--- src/rtl/dec_pkg.sv ---
// dec_pkg: mode codes and SWEEP state encodings shared by the scan_decoder slice
package dec_pkg;
    localparam logic [1:0] MODE_DIRECT = 2'b00;
    localparam logic [1:0] MODE_SCAN   = 2'b01;
    localparam logic [1:0] MODE_SWEEP  = 2'b10;
    localparam logic [1:0] MODE_RSVD   = 2'b11;

    typedef enum logic [1:0] {
        S_IDLE = 2'b00,
        S_RUN  = 2'b01,
        S_DONE = 2'b10
    } sweep_state_t;
endpackage

--- src/rtl/scan_decoder_if.sv ---
// scan_decoder_if: control inputs and registered select outputs of scan_decoder
//   en, mode, sel, start : driven by master, consumed by the decoder
//   out, idx, busy, done : driven by the decoder
interface scan_decoder_if #(
    parameter int SEL_W = 4
);
    localparam int OUT_N = 1 << SEL_W;

    logic             en;
    logic [1:0]       mode;
    logic [SEL_W-1:0] sel;
    logic             start;
    logic [OUT_N-1:0] out;
    logic [SEL_W-1:0] idx;
    logic             busy;
    logic             done;

    modport master (output en, mode, sel, start, input out, idx, busy, done);
    modport slave  (input en, mode, sel, start, output out, idx, busy, done);
endinterface

--- src/rtl/onehot_dec.sv ---
// onehot_dec: combinational index to one-hot (one-cold if ACTIVE_LOW) decode
//   idx   in  SEL_W       index to decode
//   valid in  1           0 forces every line inactive
//   out   out 2**SEL_W    decoded lines
module onehot_dec #(
    parameter int SEL_W      = 4,
    parameter bit ACTIVE_LOW = 1'b0
) (
    input  logic [SEL_W-1:0]      idx,
    input  logic                  valid,
    output logic [(1<<SEL_W)-1:0] out
);
    localparam int OUT_N = 1 << SEL_W;

    logic [OUT_N-1:0] oh;

    assign oh  = valid ? ({{(OUT_N-1){1'b0}}, 1'b1} << idx) : '0;
    assign out = ACTIVE_LOW ? ~oh : oh;
endmodule

--- src/rtl/scan_decoder.sv ---
// scan_decoder: registered one-hot decoder with DIRECT, free-running SCAN and one-shot SWEEP modes
//   clk   in  rising-edge clock
//   rst_n in  asynchronous active-low reset
//   bus   slave side of scan_decoder_if (en/mode/sel/start in; out/idx/busy/done out)
module scan_decoder
    import dec_pkg::*;
#(
    parameter int SEL_W      = 4,
    parameter int PRESCALE   = 4,
    parameter bit ACTIVE_LOW = 1'b0
) (
    input logic           clk,
    input logic           rst_n,
    scan_decoder_if.slave bus
);
    localparam int OUT_N = 1 << SEL_W;
    localparam int PW    = PRESCALE > 1 ? $clog2(PRESCALE) : 1;
    localparam logic [PW-1:0]    PMAX     = PW'(PRESCALE - 1);
    localparam logic [SEL_W-1:0] IMAX     = '1;
    localparam logic [OUT_N-1:0] IDLE_OUT = {OUT_N{ACTIVE_LOW}};

    logic [1:0]       mode_q;
    sweep_state_t     state, state_d;
    logic [PW-1:0]    pre, pre_d;
    logic [SEL_W-1:0] idx_d;
    logic [OUT_N-1:0] out_d;
    logic             tick, val_d, busy_d, done_d;

    assign tick = pre == PMAX;

    // Outputs are registered from the next-state values so out always matches idx.
    always_comb begin
        state_d = state;
        pre_d   = pre;
        idx_d   = bus.idx;
        val_d   = 1'b0;
        done_d  = 1'b0;
        if (bus.mode != mode_q || bus.mode == MODE_RSVD) begin
            state_d = S_IDLE;
            pre_d   = '0;
            idx_d   = '0;
        end else if (bus.en) begin
            case (bus.mode)
                MODE_DIRECT: begin
                    idx_d = bus.sel;
                    pre_d = '0;
                    val_d = 1'b1;
                end
                MODE_SCAN: begin
                    pre_d = tick ? '0 : pre + 1'b1;
                    idx_d = tick ? bus.idx + 1'b1 : bus.idx;
                    val_d = 1'b1;
                end
                MODE_SWEEP: begin
                    case (state)
                        S_IDLE: begin
                            if (bus.start) begin
                                state_d = S_RUN;
                                pre_d   = '0;
                                idx_d   = '0;
                                val_d   = 1'b1;
                            end
                        end
                        S_RUN: begin
                            pre_d = tick ? '0 : pre + 1'b1;
                            if (tick && bus.idx == IMAX) begin
                                state_d = S_DONE;
                                idx_d   = '0;
                                done_d  = 1'b1;
                            end else begin
                                idx_d = tick ? bus.idx + 1'b1 : bus.idx;
                                val_d = 1'b1;
                            end
                        end
                        default: begin
                            state_d = S_IDLE;
                            idx_d   = '0;
                        end
                    endcase
                end
                default: ;
            endcase
        end
        busy_d = state_d == S_RUN;
    end

    onehot_dec #(.SEL_W(SEL_W), .ACTIVE_LOW(ACTIVE_LOW)) u_dec (
        .idx   (idx_d),
        .valid (val_d),
        .out   (out_d)
    );

    always_ff @(posedge clk or negedge rst_n) begin
        if (!rst_n) begin
            mode_q   <= MODE_DIRECT;
            state    <= S_IDLE;
            pre      <= '0;
            bus.idx  <= '0;
            bus.out  <= IDLE_OUT;
            bus.busy <= 1'b0;
            bus.done <= 1'b0;
        end else begin
            mode_q   <= bus.mode;
            state    <= state_d;
            pre      <= pre_d;
            bus.idx  <= idx_d;
            bus.out  <= out_d;
            bus.busy <= busy_d;
            bus.done <= done_d;
        end
    end
endmodule
--- src/flat_wrapper.sv ---
// flat-port wrapper written by rule: the top's interface ports become plain ports
module scan_decoder_flat import dec_pkg::*;
#(
    parameter int SEL_W      = 4,
    parameter int PRESCALE   = 4,
    parameter bit ACTIVE_LOW = 1'b0
)
  (clk, rst_n, bus_en, bus_mode, bus_sel, bus_start, bus_out, bus_idx, bus_busy, bus_done);
  scan_decoder_if #(.SEL_W(SEL_W)) bus_i ();
  input logic clk;
  input logic rst_n;
  input wire logic [$bits(bus_i.en)-1:0] bus_en;
  input wire logic [$bits(bus_i.mode)-1:0] bus_mode;
  input wire logic [$bits(bus_i.sel)-1:0] bus_sel;
  input wire logic [$bits(bus_i.start)-1:0] bus_start;
  output wire logic [$bits(bus_i.out)-1:0] bus_out;
  output wire logic [$bits(bus_i.idx)-1:0] bus_idx;
  output wire logic [$bits(bus_i.busy)-1:0] bus_busy;
  output wire logic [$bits(bus_i.done)-1:0] bus_done;
  assign bus_i.en = bus_en;
  assign bus_i.mode = bus_mode;
  assign bus_i.sel = bus_sel;
  assign bus_i.start = bus_start;
  assign bus_out = bus_i.out;
  assign bus_idx = bus_i.idx;
  assign bus_busy = bus_i.busy;
  assign bus_done = bus_i.done;
  scan_decoder #(.SEL_W(SEL_W), .PRESCALE(PRESCALE), .ACTIVE_LOW(ACTIVE_LOW)) u_core (.clk(clk), .rst_n(rst_n), .bus(bus_i));
endmodule
--- config.mk ---
export PLATFORM = asap7
export DESIGN_NAME = scan_decoder_flat
export DESIGN_NICKNAME = d
export VERILOG_FILES = /design/src/rtl/dec_pkg.sv /design/src/rtl/scan_decoder_if.sv /design/src/rtl/onehot_dec.sv /design/src/rtl/scan_decoder.sv /design/src/flat_wrapper.sv
export SDC_FILE = /design/constraint.sdc
export NUM_CORES = 1
export LEC_CHECK = 0
export BUFFER_PORTS_ARGS = -buffer_cell BUFx2_ASAP7_75t_R
export CAP_MARGIN = 20
export CORE_MARGIN = 1
export CORE_UTILIZATION = 55
export CORNER = BC
export DETAILED_ROUTE_END_ITERATION = 6
export GPL_TIMING_DRIVEN = 1
export PLACE_DENSITY = 0.81
export SLEW_MARGIN = 20
export SYNTH_ARGS = -nofsm -noshare
export SYNTH_HDL_FRONTEND = slang
export SYNTH_HIERARCHICAL = 1
export SYNTH_MINIMUM_KEEP_SIZE = 0
export SYNTH_SLANG_ARGS = --single-unit
--- constraint.sdc ---
# times in ps, capacitances in fF
create_clock -name clk -period 260 [get_ports clk]
set_clock_uncertainty 10 [all_clocks]
set_input_delay 26 -clock clk [delete_from_list [all_inputs] [get_ports clk]]
set_output_delay 26 -clock clk [all_outputs]
set_load 1 [all_outputs]
# == Word-level counts from Yosys, hierarchy flattened ==
# Cells that the tools add are included.
# word_totals
regBits,28
latchBits,0
rom_bits,0
mem_bits_rw,0
input_bits,10
mem_count,0
# op_classes
div,0
n_addsub,2
magnitude_cmp,0
reduce_logical,8
n_eq_ne,10
n_bitwise,0
shifts,1
multipliers,0
mux,31
# ops
cell,n
$mux 4,5
$mux 2,9
$mux 16,1
$shl 1x4->16 const A,1
$pmux 4 s3,1
$mux 1,9
$pmux 2 s2,2
$pmux 4 s2,1
$eq 2x1->1 const B,3
$eq 2x2->1 const B,3
$pmux 2 s3,1
$add 4x1->4 const B,1
$eq 4x4->1 const B,1
$logic_not 2->1,2
$ne 4x2->1 const B,1
$ne 4x3->1 const B,1
$pmux 1 s2,2
$reduce_and 4->1,1
$reduce_bool 4->1,1
$add 2x1->2 const B,1
$ne 2x2->1,1
$reduce_bool 2->1,1
$reduce_or 2->1,1
$logic_and 1x1->1,1
$logic_or 1x1->1,1

# == Logic depth before layout (Yosys ltp) ==
# Gate-level depths: netlist of run 1.
# depth
depth_word,9
mapped_depth,8
mapped_depth_nobuf,7

# == Cells and area by module ==
# The synthesis of run 1 kept the hierarchy.
# modules_own_cells
module,area_per_inst_um2,cells_per_inst,seq_area_each_um2,n_inst
scan_decoder,18.240,122,10.614,1
onehot_dec,2.683,25,0.000,1

# == Worst setup path after synthesis of run 1 ==
# Ideal clock, no wire load.
# synth_timing
kind,flip-flop to flip-flop
from,register u_core.state[0]
to,register u_core/bus.out[11] (netlist name)
synth_period_minus_slack_ps,227.5
stages_incl_launch_ff,8
setup_time_ps,15.1
arrival_ps,202.4
setup_slack_ps,32.5
path_buffers,1
path_cell_list,DFFASRHQNx1 INVx1 OR4x1 OA211x2 AO21x1 AOI21x1 BUFx6f AND5x1
# synth_between
elab_chain_len,7
# synth_rtl
item,line_no,source
start: declaration,scan_decoder.sv:23,"sweep_state_t state, state_d;"
start signal: assignment,scan_decoder.sv:104,state <= state_d;
$eq 2x1->1 / $logic_not 2->1 (equally long branches),scan_decoder.sv:55,case (state)
$pmux 4 s2 (*),scan_decoder.sv:55,
$pmux 4 s3 (*),scan_decoder.sv:43,case (bus.mode)
$mux 4 (*),scan_decoder.sv:42,end else if (bus.en) begin
$mux 4 (*),scan_decoder.sv:38,if (bus.mode != mode_q || bus.mode == MODE_RSVD) begin
named net u_core.idx_d[0],scan_decoder.sv:25,logic [SEL_W-1:0] idx_d;
$shl 1x4->16 (*),onehot_dec.sv:17,"assign oh = valid ? ({{(OUT_N-1){1'b0}}, 1'b1} << idx) : '0;"
$mux 16 (*),onehot_dec.sv:17,
named net u_core.out_d[11],scan_decoder.sv:26,logic [OUT_N-1:0] out_d;
# The timed path passes the listed nets; every way through them passes the cells marked *.
# A chain may end at the register's enable or synchronous reset.

# == Worst setup path in the final report of run 1 ==
# layout_timing
from,register u_core.state[0]
to,register u_core/bus.out[11] (netlist name)
# layout_between
elab_chain_len,7
# layout_rtl
item,line_no
$eq 2x1->1 / $logic_not 2->1 (equally long branches),scan_decoder.sv:55
$pmux 4 s2 (*),scan_decoder.sv:55
$pmux 4 s3 (*),scan_decoder.sv:43
$mux 4 (*),scan_decoder.sv:42
$mux 4 (*),scan_decoder.sv:38
named net u_core.idx_d[0],scan_decoder.sv:25
$shl 1x4->16 (*),onehot_dec.sv:17
$mux 16 (*),onehot_dec.sv:17
named net u_core.out_d[11],scan_decoder.sv:26
# Marks and branches as above.

==> results.json, run 1 <==
{
  "status": "completed",
  "p_per_area_nw_per_um2": 7760,
  "dp_hpwl_um": 283,
  "pin_count": 32,
  "drtPass1Iterations": 3,
  "worst_slew_pin_slew_ps": 68.8,
  "leakage_nw": 12.2,
  "grt_max_degree": 21,
  "clkTransAtPathRegs_ps": 31,
  "core_area_sq_um": 36.2,
  "vias_per_cell": 6.15,
  "drt_iter0_markers": 82,
  "clkSinkCount": 28,
  "drc": 0,
  "syn2layout_area_growth_pct": 26.5,
  "ys_types": 29,
  "crit_required_ps": 274,
  "slew_headroom_pct": 78.5,
  "rsz0062_at_grt": "no",
  "ff_latch_area_sq_um": 10.6,
  "syn_avg_cell_area_sq_um": 0.142,
  "final_nets": 228,
  "arrival_ps": 261,
  "htree_levels": 1,
  "hold_viol": 0,
  "drt-total-wl_um": 367,
  "yosysTopAreaCell": "DFFASRHQNx1",
  "start_util_pct": 57.7,
  "netlist_area_sq_um": 20.9,
  "holdWs_ps": 4.79,
  "grt_pass1_vias": 1462,
  "clk_latency_ps": 38,
  "startpoint": "u_core/state[0]$_DFF_PN0_",
  "ys_ff_latch": 28,
  "cts_buffers": 3,
  "final_layout_size_suffix_gt1_share_pct": 32.7,
  "yosys-top-cells-area": "DFFASRHQNx1 51%, INVx1 6.5%, AND3x1 5.0%",
  "maxCapViolCount": 0,
  "fin_crit_ps": 247,
  "clock_path_buffers": 2,
  "portBuffers": 31,
  "die_w_um": 8.17,
  "path_class": "reg -> reg",
  "cts-root-buf": "BUFx2",
  "cp_max_fo": 11,
  "die_h_um": 8.17,
  "grt_pass1_wl_um": 635,
  "routedWlPerCell_um": 1.41,
  "grt-ovfl-total": 0,
  "synthMostInstantiatedCell": "INVx1",
  "r2r-start": "u_core/state[0]$_DFF_PN0_",
  "yosysWarnings": 34,
  "vias": 1604,
  "synth_ff_type": "DFFASRHQNx1",
  "fillerInstances": 200,
  "syn_inst": 147,
  "end_kind": "flop",
  "gp_congestion": 0.511,
  "ant_nets": 0,
  "multi_input_area_sq_um": 8.12,
  "cp-start-kind": "flop",
  "drv_slew": 0,
  "worst_hold_path_type": "in -> async",
  "synth_top_area_share_pct": 50.7,
  "synthArstFlopShare_pct": 100,
  "cts_tree": "built",
  "fin_crit_sh_pct": 95.0,
  "post_cts_resized": 0,
  "synthTopCellsByCount": "31 x INVx1, 28 x DFFASRHQNx1, 12 x AND3x1, 12 x AO21x1, 9 x AND5x1",
  "vdd_ir_drop_max_mv": 3.00,
  "max_freq_mhz": 4050,
  "setup_violations": 0,
  "die_area_sq_um": 66.7,
  "diodes": 0,
  "track_usage_pct": 7.15,
  "fin_tns_setup_ps": 0,
  "yosysSeqAreaShare_pct": 50.7,
  "rows": 22
}
[worst paths after layout]
path / cells past startpoint / slack (ps) / endpoint
max in group asynchronous: 4 / 189 / u_core/pre[1]$_DFFE_PN0P_
worst min register to register: 2 / 51 / u_core/bus.done$_DFF_PN0_
worst max-delay path: 6 / 13 / u_core/bus.out[11]$_DFF_PN0_
min in group clk: 3 / 7 / u_core/bus.busy$_DFF_PN0_
worst max register to register: 6 / 13 / u_core/bus.out[11]$_DFF_PN0_
worst min-delay path: 3 / 5 / u_core/state[0]$_DFF_PN0_
[timing repair]
action / CTS / global route
endpoints found under the setup margin: 0 / 0
hold buffers: 7 / 0
hold endpoints to repair: 30 / 0
setup buffers: 0 / 0
[cell usage in the layout, fill, tap and decap left out, types with 2 or more instances in the layout]
| master | netlist | routed |
|---|---|---|
| AND2x2 | 4 | 4 |
| AND3x1 | 12 | 12 |
| AND4x2 | 3 | 3 |
| AND5x1 | 9 | 9 |
| AO21x1 | 12 | 12 |
| AO32x1 | 2 | 2 |
| AOI21x1 | 6 | 6 |
| BUFx2 | 0 | 41 |
| BUFx3 | 0 | 4 |
| DFFASRHQNx1 | 28 | 28 |
| INVx1 | 31 | 31 |
| INVx2 | 3 | 3 |
| NAND2x1 | 4 | 4 |
| NOR2x1 | 4 | 4 |
| OA211x2 | 4 | 4 |
| OA21x2 | 5 | 5 |
| OR3x1 | 3 | 3 |
| OR4x1 | 2 | 2 |
| TIEHIx1 | 1 | 28 |
[power by group]
group          switching (mW)  internal (mW)  total, mW
clock network          0.0454         0.0332     0.0786
logic                  0.0216         0.0125     0.0340
registers             0.00101         0.0917     0.0927
[registers in the layout, indices dropped and copies added (netlist names)]
register,flops
u_core/bus.out,16
u_core/bus.idx,4
u_core/mode_q,2
u_core/pre,2
u_core/state,2
u_core/bus.busy,1
u_core/bus.done,1
[through the flow]
step / area [sq um] / instances / utilization (%) / total power [mW] / worst slack [ps]
floorplan: 22.1 / 174 / - / 0.117 / 32.5
global placement: 25.6 / 250 / 70.5 / 0.126 / 23.6
detailed placement: 25.6 / 250 / 70.5 / 0.127 / 21.6
CTS: 26.5 / 261 / 73.0 / 0.206 / 16.5
global route: 26.5 / 261 / 73.0 / 0.213 / 8.52
finish: 26.5 / 261 / 73.0 / 0.205 / 13.1
[cell families after synthesis]
kind of cell	after synthesis	share of synthesized area (%)
compound gates	32	16.0
xor+xnor	1	0.767
buf+inv	39	10.2
flops	28	50.7
other cells	1	0.209
simple gates	46	22.0
[critical path, cell delays in order (launching register included)]
cell and delay (ps):
DFFASRHQNx1 54, INVx1 15, OR4x1 27, OA211x2 34
AO21x1 21, AOI21x1 33, AND5x1 37
[layer usage]
layer | up-vias | track usage (%) | routed length [um]
M1 | 614 | - | -
M2 | 866 | 16.5 | 130
M3 | 105 | 14.4 | 184
M4 | 19 | 2.17 | 41
M5 | 0 | 1.95 | 10
M6 | 0 | 0 | 0
M7 | - | 0 | 0
[layout make-up]
class | count | area share [%]
Clock buffer | 4 | 1.49
Inverter | 36 | 6.45
Multi-Input combinational cell | 79 | 30.7
Sequential cell | 28 | 40.1
Tap cell | 44 | 4.85
Tie cell | 28 | 4.63
Timing Repair Buffer | 42 | 11.8
Power figures use the tool's default switching activity.
==> inputs of run 2 (changes only) <==
CORE_UTILIZATION = 59   (was 55)
PLACE_DENSITY = default   (was 0.81)
PLACE_DENSITY_LB_ADDON = 0.08   (was default)
clock period = 290 ps   (was 260 ps; I/O delays follow)
==> results.json, run 2 (synthesis results as in run 1) <==
{
  "status": "completed",
  "fillerInstances": 156,
  "grt_max_degree": 29,
  "pin_count": 32,
  "placed_cell_area_sq_um": 25.2,
  "drv_slew": 0,
  "diodes": 0,
  "multi_input_area_sq_um": 8.12,
  "ff_latch_area_sq_um": 10.6,
  "vias": 1627,
  "p_per_area_nw_per_um2": 6740,
  "die_area_sq_um": 63.3,
  "cp_top_family": "compound AO/OA/AOI/OAI gates",
  "worstPathCellList": "INVx1, OR4x1, OA211x2, AO21x1, AOI21x1, AND5x1",
  "gp_congestion": 0.489,
  "htree_levels": 1,
  "fin_crit_ps": 255,
  "hold_viol": 0,
  "final_layout_size_suffix_gt1_share_pct": 31.5,
  "die_w_um": 7.95,
  "seq_power_share_pct": 47.6,
  "ant_nets": 0,
  "final_cell_mix": "41 x BUFx2, 31 x INVx1, 28 x DFFASRHQNx1, 28 x TIEHIx1",
  "max_freq_mhz": 3930,
  "slew_headroom_pct": 71.4,
  "p_switching_mw": 0.0655,
  "fin_area_sq_um": 26.0,
  "final_common_cell": "BUFx2",
  "power_mw": 0.175,
  "cpPeakStageDelay_ps": 62,
  "clock_path_buffers": 2,
  "drtPass1Iterations": 2,
  "worst_hold_path_type": "in -> reg",
  "reg_top3": "u_core/bus.out: 16 flops, u_core/bus.idx: 4 flops",
  "syn2layout_area_growth_pct": 24.0,
  "track_usage_pct": 8.24,
  "clkSinkCount": 28,
  "grt-ovfl-total": 0,
  "crit_required_ps": 305,
  "grt_pass1_vias": 1501,
  "path_class": "reg -> reg",
  "cts-root-buf": "BUFx2",
  "arrival_ps": 270,
  "power.internal_mw": 0.109,
  "path_buf_inv": 1,
  "core_area_sq_um": 33.4,
  "place_ws_ps": 44.6,
  "finalWorstSetupSlack_ps": 35.4,
  "largest_reg_flops": 16,
  "drt-total-wl_um": 396,
  "leakage_nw": 11.6,
  "final_nets": 224,
  "p_clk_share_pct": 35.1,
  "routedWlPerCell_um": 1.55,
  "rsz0062_at_grt": "no",
  "clk_latency_ps": 39,
  "worst_slew_pin_slew_ps": 91.7,
  "dp_hpwl_um": 296,
  "drc": 0,
  "grt_pass1_wl_um": 651,
  "cp-start-kind": "flop",
  "setup_violations": 0,
  "rows": 21,
  "die_h_um": 7.95,
  "cts_buffers": 3,
  "cp_max_fo": 11,
  "end_kind": "flop",
  "fin_crit_sh_pct": 87.8,
  "drt_iter0_markers": 28,
  "cts_tree": "built",
  "portBuffers": 31,
  "clkTransAtPathRegs_ps": 35,
  "top_register": "u_core/bus.out",
  "maxCapViolCount": 0,
  "comb_power_share_pct": 17.3,
  "slowest_stage": "DFFASRHQNx1",
  "fin_tns_setup_ps": 0,
  "vdd_ir_drop_max_mv": 4.93,
  "vias_per_cell": 6.38,
  "start_util_pct": 62.7,
  "sw_frac_of_total_pct": 37.4
}
[run 2: cell count changes in the layout (fill, tap and decap cells not counted)]
| cell | previous run | this run |
|---|---|---|
| INVx3 | 1 | 2 |
| BUFx3 | 4 | 0 |
| BUFx8 | 1 | 0 |
[run 2: metrics by stage]
stage,utilization [%],instances,hold WS [ps]
floorplan,-,174,2.10
detailed placement,75.4,244,26.2
global route,77.8,255,6.61
finish,77.8,255,7.36
global placement,75.4,244,25.9
CTS,77.8,255,7.58
[run 2: worst paths after layout]
check / start / endpoint / slack [ps] / cells past startpoint
worst max-delay path: u_core/state[0]$_DFF_PN0_ / u_core/bus.out[1]$_DFF_PN0_ / 35 / 6
worst min-delay path: bus_start / u_core/bus.busy$_DFF_PN0_ / 7 / 3
worst max register to register: u_core/state[0]$_DFF_PN0_ / u_core/bus.out[1]$_DFF_PN0_ / 35 / 6
worst min register to register: u_core/state[1]$_DFF_PN0_ / u_core/bus.done$_DFF_PN0_ / 48 / 1
max in group asynchronous: rst_n / u_core/pre[0]$_DFFE_PN0P_ / 212 / 4
min in group asynchronous: rst_n / u_core/pre[1]$_DFFE_PN0P_ / 10 / 3
[run 2: cell type report]
type / count / share of cell area, %
Clock inverter: 1 / 0.281
Tie cell: 28 / 4.72
Timing Repair Buffer: 38 / 10.7
Tap cell: 42 / 4.72
Inverter: 36 / 6.57
Multi-Input combinational cell: 79 / 31.3
Clock buffer: 3 / 0.843
Sequential cell: 28 / 40.9
[run 2: timing repair]
item / CTS / global route
setup buffers: 0 / 0
endpoints found under the hold margin: 30 / 0
resized for setup: 0 / 0
hold buffers: 7 / 0
[run 2: power by group through the flow]
stage / Combinational, mW / Clock (mW) / Sequential (mW)
floorplan: 0.0192 / 0 / 0.0858
global placement: 0.0272 / 0 / 0.0859
detailed placement: 0.0276 / 0 / 0.0860
CTS: 0.0297 / 0.0609 / 0.0832
global route: 0.0317 / 0.0644 / 0.0833
finish: 0.0302 / 0.0614 / 0.0833
[run 2: per-layer routing]
metal | GRT usage, % | vias to the layer above | wire (um)
M7 | 0 | - | 0
M5 | 3.19 | 0 | 17
M1 | - | 606 | -
M4 | 2.39 | 21 | 49
M3 | 17.5 | 143 | 205
M2 | 17.2 | 857 | 123
M6 | 0 | 0 | 0
[run 2: worst min-delay path, stage by stage]
cell and delay [ps]:
BUFx2 12, AND3x1 10, OA211x2 21
